### config.mk
export PLATFORM = asap7
export DESIGN_NAME = ram_lsu
export DESIGN_NICKNAME = d
export VERILOG_FILES = /design/src/rtl/ram_lsu.sv
export SDC_FILE = /design/constraint.sdc
export NUM_CORES = 1
export LEC_CHECK = 0
export ABC_AREA = 1
export ABC_CLOCK_PERIOD_IN_PS = 165
export BUFFER_PORTS_ARGS = -buffer_cell BUFx4_ASAP7_75t_R
export CAP_MARGIN = 20
export CORE_AREA = 1 1 8.8 9
export CORNER = BC
export CTS_CLUSTER_SIZE = 40
export DETAILED_ROUTE_END_ITERATION = 6
export DIE_AREA = 0 0 9.8 10
export GPL_TIMING_DRIVEN = 0
export SETUP_SLACK_MARGIN = 20.0
export SYNTH_ARGS = -nofsm -noshare
export SYNTH_HDL_FRONTEND = slang
export SYNTH_SLANG_ARGS = --single-unit
### constraint.sdc
# times in ps, capacitances in fF
create_clock -name clock -period 165 [get_ports clock]
set_input_delay 33 -clock clock [delete_from_list [all_inputs] [get_ports clock]]
set_output_delay 33 -clock clock [all_outputs]
set_load 2 [all_outputs]
### src/rtl/ram_lsu.sv
// ram_lsu: load/store unit sitting directly in front of a single-port,
// synchronous-read RAM. Accepts one word read or write per req/ready
// handshake, registers every RAM-side signal and returns read data with a
// one-cycle rvalid strobe three cycles after the read is accepted.
//
// Optional feature (macro LSU_ZERO_INIT_EN): after reset the LSU sweeps the
// whole RAM writing zeros (2**SZB cycles) before raising init_done/ready.
// With the macro undefined there is no sweep; the LSU is ready one cycle
// after reset.
//
// Parameters:
//   BIT  data word width (default `BIT_DATA), must match the RAM
//   SZB  address width, RAM depth 2**SZB (default `SZB_RAM), must match the RAM
//
// Ports:
//   clock, reset      clock and synchronous active-high reset
//   req, we, addr,    core request (held by the core until ready)
//   wdata
//   ready             request accepted on any cycle with req && ready
//   rvalid, rdata     read response strobe and data (rdata holds between reads)
//   init_done         high once requests can be accepted
//   ram_we, ram_addr, registered RAM controls
//   ram_d
//   ram_q             RAM read data, valid the cycle after ram_addr is presented

`ifndef BIT_DATA
`define BIT_DATA 8
`endif
`ifndef SZB_RAM
`define SZB_RAM 4
`endif

module ram_lsu #(
   parameter int unsigned BIT = `BIT_DATA,
   parameter int unsigned SZB = `SZB_RAM
) (
   input  logic           clock,
   input  logic           reset,
   input  logic           req,
   input  logic           we,
   input  logic [SZB-1:0] addr,
   input  logic [BIT-1:0] wdata,
   output logic           ready,
   output logic           rvalid,
   output logic [BIT-1:0] rdata,
   output logic           init_done,
   output logic           ram_we,
   output logic [SZB-1:0] ram_addr,
   output logic [BIT-1:0] ram_d,
   input  logic [BIT-1:0] ram_q
);

   typedef enum logic [1:0] {
      IDLE    = 2'd0,
      RD_ADDR = 2'd1,
      RD_DATA = 2'd2
`ifdef LSU_ZERO_INIT_EN
      ,
      INIT    = 2'd3
`endif
   } state_t;

   state_t         state, state_n;
   logic           ready_n;
   logic           rvalid_n;
   logic [BIT-1:0] rdata_n;
   logic           init_done_n;
   logic           ram_we_n;
   logic [SZB-1:0] ram_addr_n;
   logic [BIT-1:0] ram_d_n;

`ifdef LSU_ZERO_INIT_EN
   logic [SZB-1:0] cnt, cnt_n;
`endif

   // State and output registers
   always_ff @(posedge clock) begin
      if (reset) begin
`ifdef LSU_ZERO_INIT_EN
         state     <= INIT;
         cnt       <= '0;
`else
         state     <= IDLE;
`endif
         ready     <= 1'b0;
         rvalid    <= 1'b0;
         rdata     <= '0;
         init_done <= 1'b0;
         ram_we    <= 1'b0;
         ram_addr  <= '0;
         ram_d     <= '0;
      end else begin
         state     <= state_n;
`ifdef LSU_ZERO_INIT_EN
         cnt       <= cnt_n;
`endif
         ready     <= ready_n;
         rvalid    <= rvalid_n;
         rdata     <= rdata_n;
         init_done <= init_done_n;
         ram_we    <= ram_we_n;
         ram_addr  <= ram_addr_n;
         ram_d     <= ram_d_n;
      end
   end

   // Next-state and next-output logic
   always_comb begin
      state_n     = state;
      ready_n     = 1'b0;
      rvalid_n    = 1'b0;
      rdata_n     = rdata;
      init_done_n = init_done;
      ram_we_n    = 1'b0;
      ram_addr_n  = ram_addr;
      ram_d_n     = ram_d;
`ifdef LSU_ZERO_INIT_EN
      cnt_n       = cnt;
`endif

      case (state)
         IDLE: begin
            ready_n     = 1'b1;
            init_done_n = 1'b1;
            // ready is still low on the first cycle after reset, so a
            // request is only taken once ready has actually been shown
            if (req && ready) begin
               ram_addr_n = addr;
               if (we) begin
                  ram_we_n = 1'b1;
                  ram_d_n  = wdata;
               end else begin
                  state_n = RD_ADDR;
                  ready_n = 1'b0;
               end
            end
         end

         // RAM samples ram_addr at the end of this cycle
         RD_ADDR: state_n = RD_DATA;

         // ram_q now holds the addressed word
         RD_DATA: begin
            rdata_n  = ram_q;
            rvalid_n = 1'b1;
            ready_n  = 1'b1;
            state_n  = IDLE;
         end

`ifdef LSU_ZERO_INIT_EN
         INIT: begin
            // Last sweep write is on the RAM port: stop and open for requests
            if (ram_we && (ram_addr == '1)) begin
               state_n     = IDLE;
               ready_n     = 1'b1;
               init_done_n = 1'b1;
            end else begin
               ram_we_n   = 1'b1;
               ram_addr_n = cnt;
               ram_d_n    = '0;
               cnt_n      = cnt + SZB'(1);
            end
         end
`endif

         default: state_n = IDLE;
      endcase
   end

endmodule

**Word-level counts from Yosys, hierarchy flattened**

Index checks and enable logic that the tools add are counted.

- Register bits after elaboration: 26
- Logic and storage cells: 27
- Output and inout bits: 24
- Bits of input ports: 24

- Multiplexer cells: 7
- Equal/unequal tests: 4
- Reductions and logical operators: 6
- Bitwise operators: 2

Operators with widths:

| kind | count |
|---|---|
| two-way mux 2 bit | 2 |
| inequality test 2 bit, second input constant | 2 |
| case mux 2 bit (2 select lines) | 1 |
| AND reduction 2 bit | 2 |
| two-way mux 1 bit | 3 |
| AND reduction 3 bit | 1 |
| OR reduction 3 bit | 1 |
| equality test 2 x 1 -> 1 bit, second input constant | 1 |
| equality test 2 bit, second input constant | 1 |
| logical NOT 2 bit | 1 |
| NOT 1 bit | 2 |
| case mux 1 bit (2 select lines) | 1 |
| logical AND 1 bit | 1 |

**Longest topological paths before layout**

Gate-level depths: netlist (run 1).

- Depth in word-level cells: 3
- Depth in mapped cells: 6
- Depth with buffers taken out: 5

**Worst setup path before layout (run 1)**

OpenSTA, ideal clock, no wires.

- Path kind: register to register
- From: reg state[1]
- To: reg ram_d[2]
- Library setup time: 14.4 ps
- Arrival: 129.6 ps
- Cell stages (with the launch flop): 6
- Data required time: 150.6 ps
- Clock period less this slack: 144.0 ps
- Buffers on the path: 1
- Setup slack: 21.0 ps
- Path through: DFFHQNx1 > AND2x4 > NAND2x2 > BUFx12f > OAI21x1 > AOI21x1

- Word-level cells in the longest chain between the ends: 2

Ends and longest elaborated chain:

| item | line | RTL |
|---|---|---|
| start, declared | 63 | `state_t state, state_n;` |
| start signal, assigned | 93 | `state <= state_n;` |
| logical NOT 2 bit | 121 | `case (state)` |
| AND reduction 3 bit (no line) | n/a |  |
| end signal, assigned | 103 | `ram_d <= ram_d_n;` |
| end, declared | 49 | `output logic [BIT-1:0] ram_d,` |

No other way between the ends.
A chain may end at the register's enable or synchronous reset.

**Final worst setup path (run 1)**

- From: reg rdata[6]
- To: out rdata[6]

RTL lines:

| item | line | RTL |
|---|---|---|
| start, declared | 45 | `output logic [BIT-1:0] rdata,` |
| start signal, assigned | 99 | `rdata <= rdata_n;` |

No word-level cell between the ends.

==> impl_metrics.yaml, run 1 <==
final_layout:
  fill_cells: 311
  diodes: 0
  drive_above_1_share: 0.5050
  post-route-util: 0.4367
  areaGrowthSynthToFinish_pct: 50.17
  nNetsFinal: 225
clocking:
  clk_latency_ps: 38
  cts_made_buffers: 3
  root_buffer: "BUFx2"
  clk_pin_slew_worst_paths_ps: 35
  cts_tree: "done"
  cts_sinks: 26
  postCtsHoldBufs: 0
  cts_buffer_depth: 2
  htreeDepth: 1
floorplanning:
  start_util: 0.2908
  design.core.area_um2: 60.46
  dieArea_um2: 98.00
  fp-row-count: 29
  ios: 48
  die_w_um: 9.800
  die_y_um: 10
run_status:
  outcome: "finished clean"
synth:
  async_flop_share: 0
  yosysWarningCount: 1
  syn_area_um2: 17.58
  synthFlopType: "DFFHQNx1"
  synth_nets: 154
  syn_inst: 130
  synth_seq_area_share: 0.4312
  synth_top_area_frac: 0.4312
  synthTopCellsByArea: "DFFHQNx1 43%, AOI21x1 13%, OAI21x1 8.0%"
  ys_top_cells_by_count: "27 x INVx1, 26 x DFFHQNx1, 20 x AOI21x1"
  avgSynthCellArea_um2: 0.1353
  yosysTopAreaCell: "DFFHQNx1"
  synth_cell_types: 19
  post-synth-top-count-cell: "INVx1"
  synth.ff_latch_count: 26
placed_design:
  post-dp-hpwl_um: 253.8
  place.gp.congestion: 0.4954
  port_buffers: 46
  place_ws_ps: 11.70
timing:
  finClkSkew_ps: 4.052
  worstMarginPinSlew_ps: 44.86
  worst_slack_ps: 24.22
  finalHoldViolations: 0
  relSlewSlack: 0.8598
  rsz0062_at_grt: "no"
  finalCritPeriodShare: 0.8532
  setup_viol: 0
  fmax_ghz: 7.103
  period_needed_ps: 140.8
  drv_slew: 0
  finalSetupTns_ps: 0
routing:
  drtIter0Drc: 17
  routed_wl_um: 329
  ant_nets: 0
  drt_pre_antenna_iters: 3
  wl_per_cell_um: 1.275
  via_count: 1265
  vias_per_cell: 4.903
  drc: 0
grt:
  grt-ovfl-total: 0
  grt_max_degree: 16
  grt_pass1_vias: 1271
  grt_first_pass_wirelength_um: 539
  grt_usage: 0.04314
setup_path:
  critPathLaunchType: "flop"
  required_ps: 132
  cp.arrival_ps: 108
  critPathCaptureType: "output port"
  path_max_fanout: 2
  crit_chain: "INVx1, BUFx4"
  cp_top_family: "flip-flops"
  slowest_stage: "DFFHQNx1"
  path_class: "flop to output port"
  slowest_delay_ps: 41
  path_buf_inv: 2
min_path:
  hp-class: "input port to flop"
job:
  cap_violations: 0
pwr:
  power_density_nw_per_um2: 17660
  power_mw: 0.4663
  p_leak_nw: 17.66
  ir_worst_vdd_mv: 3.582
==> metal layers <==
layer	wire (µm)	global-route usage	up-vias
M1	-	-	542
M2	136	0.08830	639
M3	135	0.07672	65
M4	38	0.02794	19
M5	19	0.01969	0
M6	0	0	0
M7	0	0	-
==> per-stage QoR <==
step,hold WS [ps],std cells,cell area (µm²)
final,11.96,258,26.40
after global routing,10.06,258,26.40
after CTS,11.15,253,25.79
after detailed placement,36.40,234,23.97
after global placement,35.91,234,23.97
after floorplan,35.14,130,17.58
==> worst reg2reg max path, stage delays in order (launching register included) <==
cell and delay (ps):
DFFHQNx1 53, BUFx3 18, NAND2x1 9, NOR2x2 23
NAND3x1 13, AOI21x1 10
==> cell families (layout without fill, tap and decap cells) <==
kind of cell	after synthesis	count (layout)	synth area share
AOI/OAI and AO/OA	42	42	0.2745
buffers and inverters	42	112	0.1451
DFF	26	26	0.4312
and+or+nand+nor	20	20	0.1493
==> registers in the layout (all words and copies together), names as in the netlist <==
signal / count
state: 2
rvalid: 1
init_done: 1
ready: 1
ram_we: 1
rdata: 8
ram_addr: 4
ram_d: 8
==> placed cells by master, fill, tap and decap left out <==
cell type and n:
AOI21x1 20, NOR2x1 2, OA21x2 9, BUFx4f 16, DFFHQNx1 25, BUFx4 31
BUFx2 4, DFFHQNx2 1, BUFx12f 1, NAND3x1 8, BUFx3 20, BUFx6f 2
NAND2x2 2, AND3x1 4, INVx4 6, INVx2 4, AND2x4 1, AOI211x1 1
OAI21x1 12, NOR2x2 2, INVx3 2, INVx1 26, NAND2x1 1
==> final timing paths <==
kind                                          startpoint                       end  slack, ps  depth (start not counted)
worst max-delay path               rdata[6]$_SDFFE_PP0P_                  rdata[6]         24                          2
worst min-delay path                             addr[3]  ram_addr[3]$_SDFFE_PP0P_         12                          3
worst max register to register     state[0]$_SDFFE_PP0P_     ram_d[4]$_SDFFE_PP0P_         27                          5
worst min register to register  ram_addr[1]$_SDFFE_PP0P_  ram_addr[1]$_SDFFE_PP0P_         37                          1
==> what timing repair did <==
item | in CTS | in global routing
pin swaps | 2 | 0
resized for setup | 6 | 12
gates cloned | 0 | 0
setup buffers | 15 | 5
endpoints found under the setup margin | 15 | 13
==> where the power goes <==
part           leakage, nW  total, mW  internal (mW)  switching [mW]
clock                0.179      0.105         0.0287          0.0765
combinational         13.2      0.108         0.0569          0.0514
sequential            4.29      0.253          0.247         0.00530
total                 17.7      0.466          0.333           0.133
==> layout make-up <==
type,count,area [µm²],area share
flip-flops and latches,26,7.596,0.2877
multi-input cells,62,7.450,0.2822
repair buffers,66,6.780,0.2568
inverters,37,1.968,0.07454
well taps,58,1.691,0.06405
plain buffers,5,0.6269,0.02374
clock buffers,3,0.2187,0.008283
clock inverters,1,0.07290,0.002761
(Power assumes the default switching activity.)
==> run 2: changes to the inputs <==
- CELL_PAD_IN_SITES_DETAIL_PLACEMENT: not set -> 1
- CELL_PAD_IN_SITES_GLOBAL_PLACEMENT: not set -> 2
- PLACE_DENSITY_LB_ADDON: not set -> 0.1
==> run 2 against run 1 <==
Compared with the run above: total power increased by 2.4%; utilization increased by 0.58 points; critical path depth increased by 3; routed wire length increased by 14%; critical endpoint is now ram_d[1]$_SDFFE_PP0P_; largest cell class unchanged; via count increased by 1.8%; hold slack got worse by 0.67 ps; clock skew decreased by 1.5 ps; combinational power about the same; clock power increased by 8%; first-iteration DRC count decreased by 82%; register-to-register slack got worse by 4 ps; cell area increased by 1.3%.
==> impl_metrics.yaml, run 2 (same netlist as run 1, synthesis figures left out) <==
run_status:
  outcome: "finished clean"
clocking:
  cts_made_buffers: 3
  root_buffer: "BUFx2"
  clk_latency_ps: 37
  htreeDepth: 1
  cts_tree: "done"
  cts_buffer_depth: 2
  clk_pin_slew_worst_paths_ps: 33
  cts_sinks: 26
setup_path:
  cp.arrival_ps: 178
  slowest_delay_ps: 59
  slowest_stage: "DFFHQNx2"
  path_max_fanout: 6
  critPathCaptureType: "flop"
  path_class: "flop to flop"
  crit_chain: "BUFx3, NAND2x1, NOR2x1, NAND3x1, AOI21x1"
  cp_top_family: "flip-flops"
  required_ps: 202
  critPathLaunchType: "flop"
  path_buf_inv: 1
floorplanning:
  die_y_um: 10
  dieArea_um2: 98.00
  start_util: 0.2908
  fp-row-count: 29
  die_w_um: 9.800
  design.core.area_um2: 60.46
  ios: 48
pwr:
  power_mw: 0.4776
  p_leak_nw: 18.04
  ir_worst_vdd_mv: 3.759
  power_density_nw_per_um2: 17850
placed_design:
  place_ws_ps: 11.17
  port_buffers: 46
  place.gp.congestion: 0.4985
  post-dp-hpwl_um: 290.1
  placed_area_um2: 23.97
final_layout:
  layout_common_cells: "31 x BUFx4, 26 x INVx1, 24 x DFFHQNx1"
  final_area_um2: 26.75
  fill_cells: 406
  nNetsFinal: 227
  layout_commonest_cell: "BUFx4"
  largestRegisters: "ram_d: 8 flops, rdata: 8 flops, ram_addr: 4 flops"
  diodes: 0
  drive_above_1_share: 0.5099
  areaGrowthSynthToFinish_pct: 52.16
  post-route-util: 0.4425
routing:
  drc: 0
  ant_nets: 0
  wl_m2_um: 137
  vias_per_cell: 4.954
  via_count: 1288
  drt_pre_antenna_iters: 2
  m3WireLength_um: 184
  m4_length_um: 26
  drtIter0Drc: 3
  routed_wl_um: 374
  wl_per_cell_um: 1.438
timing:
  drv_slew: 0
  finalHoldViolations: 0
  finalCritPeriodShare: 0.8584
  setup_viol: 0
  rsz0062_at_grt: "yes"
  finClkSkew_ps: 2.520
  worstMarginPinSlew_ps: 49.01
  fmax_ghz: 7.061
  finalSetupTns_ps: 0
  period_needed_ps: 141.6
  relSlewSlack: 0.8468
  worst_slack_ps: 23.37
grt:
  grt_usage: 0.04874
  grt-ovfl-total: 0
  grt_pass1_vias: 1356
  grt_max_degree: 15
  grt_first_pass_wirelength_um: 603
job:
  cap_violations: 0
min_path:
  hp-class: "input port to flop"
-- run 2: cell types whose count changed in the layout (fill, tap and decap cells not counted), sizes merged --
cell,before,now
INV,38,37
BUF,74,76
NOR2,4,5
-- run 2: per-layer routing --
| layer | vias up | share of wire | GRT usage |
|---|---|---|---|
| M1 | 547 | - | - |
| M2 | 654 | 0.37 | 0.08780 |
| M3 | 61 | 0.49 | 0.1022 |
| M4 | 26 | 0.070 | 0.02136 |
| M5 | 0 | 0.067 | 0.02625 |
| M6 | 0 | 0 | 0 |
| M7 | - | 0 | 0 |
-- run 2: final cells by class --
cell class	instances	area, µm²	area share
multi-input combinational	63	7.538	0.2817
sequential	26	7.611	0.2845
clock buffer	4	0.3353	0.01253
buffer	5	0.6269	0.02343
inverter	37	1.968	0.07357
timing repair buffer	67	6.984	0.2610
tap	58	1.691	0.06322
-- run 2: path summary, 6_finish.rpt --
path / start / end / slack, ps / cells past startpoint
worst max-delay path: state[1]$_SDFFE_PP0P_ / ram_d[1]$_SDFFE_PP0P_ / 23 / 5
worst min-delay path: addr[3] / ram_addr[3]$_SDFFE_PP0P_ / 11 / 3
worst max register to register: state[1]$_SDFFE_PP0P_ / ram_d[1]$_SDFFE_PP0P_ / 23 / 5
worst min register to register: ram_addr[2]$_SDFFE_PP0P_ / ram_addr[2]$_SDFFE_PP0P_ / 37 / 1
-- run 2: worst register-to-register path, stage delays in order (launching register included) --
cell      delay (ps)
DFFHQNx2          59
BUFx3             19
NAND2x1           15
NOR2x1            25
NAND3x1           16
AOI21x1            9
-- run 2: per-stage QoR --
| stage | std cells | hold slack [ps] |
|---|---|---|
| floorplan | 130 | 35.14 |
| global placement | 234 | 35.96 |
| detailed placement | 234 | 36.24 |
| CTS | 247 | 10.37 |
| global route | 260 | 9.217 |
| finish | 260 | 11.29 |
-- run 2: report_power, final --
part	switching, mW	total (mW)	internal, mW
sequential	0.00561	0.253	0.247
clock	0.0738	0.113	0.0396
combinational	0.0530	0.111	0.0581
total	0.132	0.478	0.345
-- run 2: repair_timing --
action / 4_1_cts / 5_1_grt
hold buffers: 0 / 0
setup buffers: 9 / 12
setup endpoints to repair: 13 / 24
pin swaps: 1 / 3
gates resized for setup: 3 / 17
gates cloned: 0 / 1
==> run 3: changes to the inputs <==
- ABC_CLOCK_PERIOD_IN_PS: 165 -> 171
- CAP_MARGIN: 20 -> not set
- RECOVER_POWER: not set -> 50
- clock period: 165 -> 171 ps (I/O delays scaled with it)
==> run 3 against run 2 <==
Compared with the run above: die area did not move; via count is 6.1% lower; routed wire length is 3.2% lower; cell area fell by 7.4%; clock skew decreased by 0.071 ps; global-route usage decreased by 0.088 points; setup slack got worse by 7.2 ps; sequential share of layout area grew 2.2 points; clock-buffer cell count unchanged; highest routed layer unchanged.
==> impl_metrics.yaml, run 3 (same netlist as run 1, synthesis figures left out) <==
routing:
  m4_length_um: 26
  ant_nets: 0
  vias_per_cell: 4.959
  routed_wl_um: 362
  drt_pre_antenna_iters: 2
  wl_per_cell_um: 1.484
  drc: 0
  drtIter0Drc: 3
  top_layer_used: "M5"
  wl_m2_um: 136
  via_count: 1210
  m3WireLength_um: 173
setup_path:
  reg2reg_slack_ps: 16
  crit_chain: "INVx1, NOR2x2, BUFx3, AOI21x1, OA21x2"
  critPathLaunchType: "flop"
  required_ps: 201
  reg2reg_depth: 5
  cp_top_family: "flip-flops"
  rr_endpoint: "rdata[3]$_SDFFE_PP0P_"
  path_class: "flop to flop"
  critPathCaptureType: "flop"
  reg2reg_from: "state[0]$_SDFFE_PP0P_"
  slowest_delay_ps: 51
  path_max_fanout: 10
  cp.arrival_ps: 185
  path_buf_inv: 2
  slowest_stage: "DFFHQNx2"
run_status:
  outcome: "finished clean"
clocking:
  cts_tree: "done"
  root_buffer: "BUFx2"
  clk_latency_ps: 37
  postCtsHoldBufs: 0
  htreeDepth: 1
  cts_made_buffers: 3
  cts_buffer_depth: 2
  cts_sinks: 26
  clk_pin_slew_worst_paths_ps: 33
pwr:
  p_switching_mw: 0.1231
  p_comb_frac: 0.210
  power_mw: 0.4477
  pwr-share-clk: 0.244
  swShare: 0.2751
  p_leak_nw: 15.56
  power_density_nw_per_um2: 18070
  ir_worst_vdd_mv: 3.513
  intPower_mw: 0.3245
  p_seq_frac: 0.546
timing:
  finClkSkew_ps: 2.449
  relSlewSlack: 0.8512
  holdWs_ps: 12.44
  worstMarginPinSlew_ps: 47.63
  worst_slack_ps: 16.14
  finalSetupTns_ps: 0
  finalHoldViolations: 0
  setup_viol: 0
  fmax_ghz: 6.457
  drv_slew: 0
  period_needed_ps: 154.9
  rsz0062_at_grt: "no"
  finalCritPeriodShare: 0.9056
final_layout:
  drive_above_1_share: 0.4462
  instances_no_fill: 244
  multi_input_area_um2: 7.275
  post-route-util: 0.4097
  fill_cells: 391
  nNetsFinal: 211
  layout_commonest_cell: "BUFx4"
  seqCellArea_um2: 7.596
  final_area_um2: 24.77
  diodes: 0
  largestRegisters: "ram_d: 8 flops, rdata: 8 flops, ram_addr: 4 flops"
  areaGrowthSynthToFinish_pct: 40.88
  layout_common_cells: "45 x BUFx4, 28 x INVx1, 25 x DFFHQNx1"
floorplanning:
  dieArea_um2: 98.00
  die_y_um: 10
  die_w_um: 9.800
  fp-row-count: 29
  design.core.area_um2: 60.46
  ios: 48
  start_util: 0.2908
placed_design:
  place_ws_ps: 17.17
  dp.cells: 234
  place.gp.congestion: 0.4985
  post-dp-hpwl_um: 290.1
  placed_area_um2: 23.97
  port_buffers: 46
grt:
  grt_usage: 0.04787
  grt_pass1_vias: 1303
  grt_first_pass_wirelength_um: 589
  grt_max_degree: 15
  grt-ovfl-total: 0
job:
  cap_violations: 0
min_path:
  hp-class: "input port to flop"
  holdPathStages: 3
  whs_endpoint: "ram_addr[3]$_SDFFE_PP0P_"
  min-delay-start: "addr[3]"
-- run 3: changes by cell type in the layout (fill, tap and decap cells not counted), sizes merged --
cell,delta
BUF,-15
NOR2,-1
-- run 3: layout make-up --
class | count | area share
Sequential cell | 26 | 0.3067
Tap cell | 58 | 0.06828
Inverter | 37 | 0.07828
Multi-Input combinational cell | 62 | 0.2937
Buffer | 5 | 0.02413
Clock buffer | 4 | 0.01354
Timing Repair Buffer | 52 | 0.2154
-- run 3: worst min-delay path: cells and delay by family --
| family | cells | cell delay [ps] |
|---|---|---|
| buffers and inverters | 1 | 16 |
| AO/OA/AOI/OAI | 2 | 14 |
-- run 3: power by group through the flow --
| stage | Clock (mW) | Combinational [mW] | Sequential, mW |
|---|---|---|---|
| floorplan | 0 | 0.0527 | 0.253 |
| global placement | 0 | 0.0911 | 0.253 |
| detailed placement | 0 | 0.0921 | 0.253 |
| CTS | 0.112 | 0.0936 | 0.245 |
| global route | 0.118 | 0.0990 | 0.245 |
| finish | 0.109 | 0.0942 | 0.244 |
-- run 3: how the worst max path moves through the flow --
stage	startpoint	end	slack [ps]	cells past startpoint
CTS	state[1]$_SDFFE_PP0P_	ram_d[2]$_SDFFE_PP0P_	20	5
global route	state[0]$_SDFFE_PP0P_	rdata[2]$_SDFFE_PP0P_	12	5
finish	state[0]$_SDFFE_PP0P_	rdata[3]$_SDFFE_PP0P_	16	5
detailed placement	state[1]$_SDFFE_PP0P_	rdata[3]$_SDFFE_PP0P_	17	4
global placement	state[1]$_SDFFE_PP0P_	rdata[2]$_SDFFE_PP0P_	19	4
floorplan	state[1]$_SDFFE_PP0P_	ram_d[2]$_SDFFE_PP0P_	27	5
-- run 3: repair_timing --
item / 4_1_cts / 5_1_grt
endpoints found under the setup margin: 9 / 9
resized for setup: 1 / 2
setup buffers: 2 / 4
pin swaps: 0 / 1
-- run 3: routing by layer --
layer / GRT usage / up-vias
M7: 0 / -
M6: 0 / 0
M2: 0.08891 / 609
M1: - / 514
M3: 0.09736 / 61
M4: 0.02136 / 26
M5: 0.02625 / 0
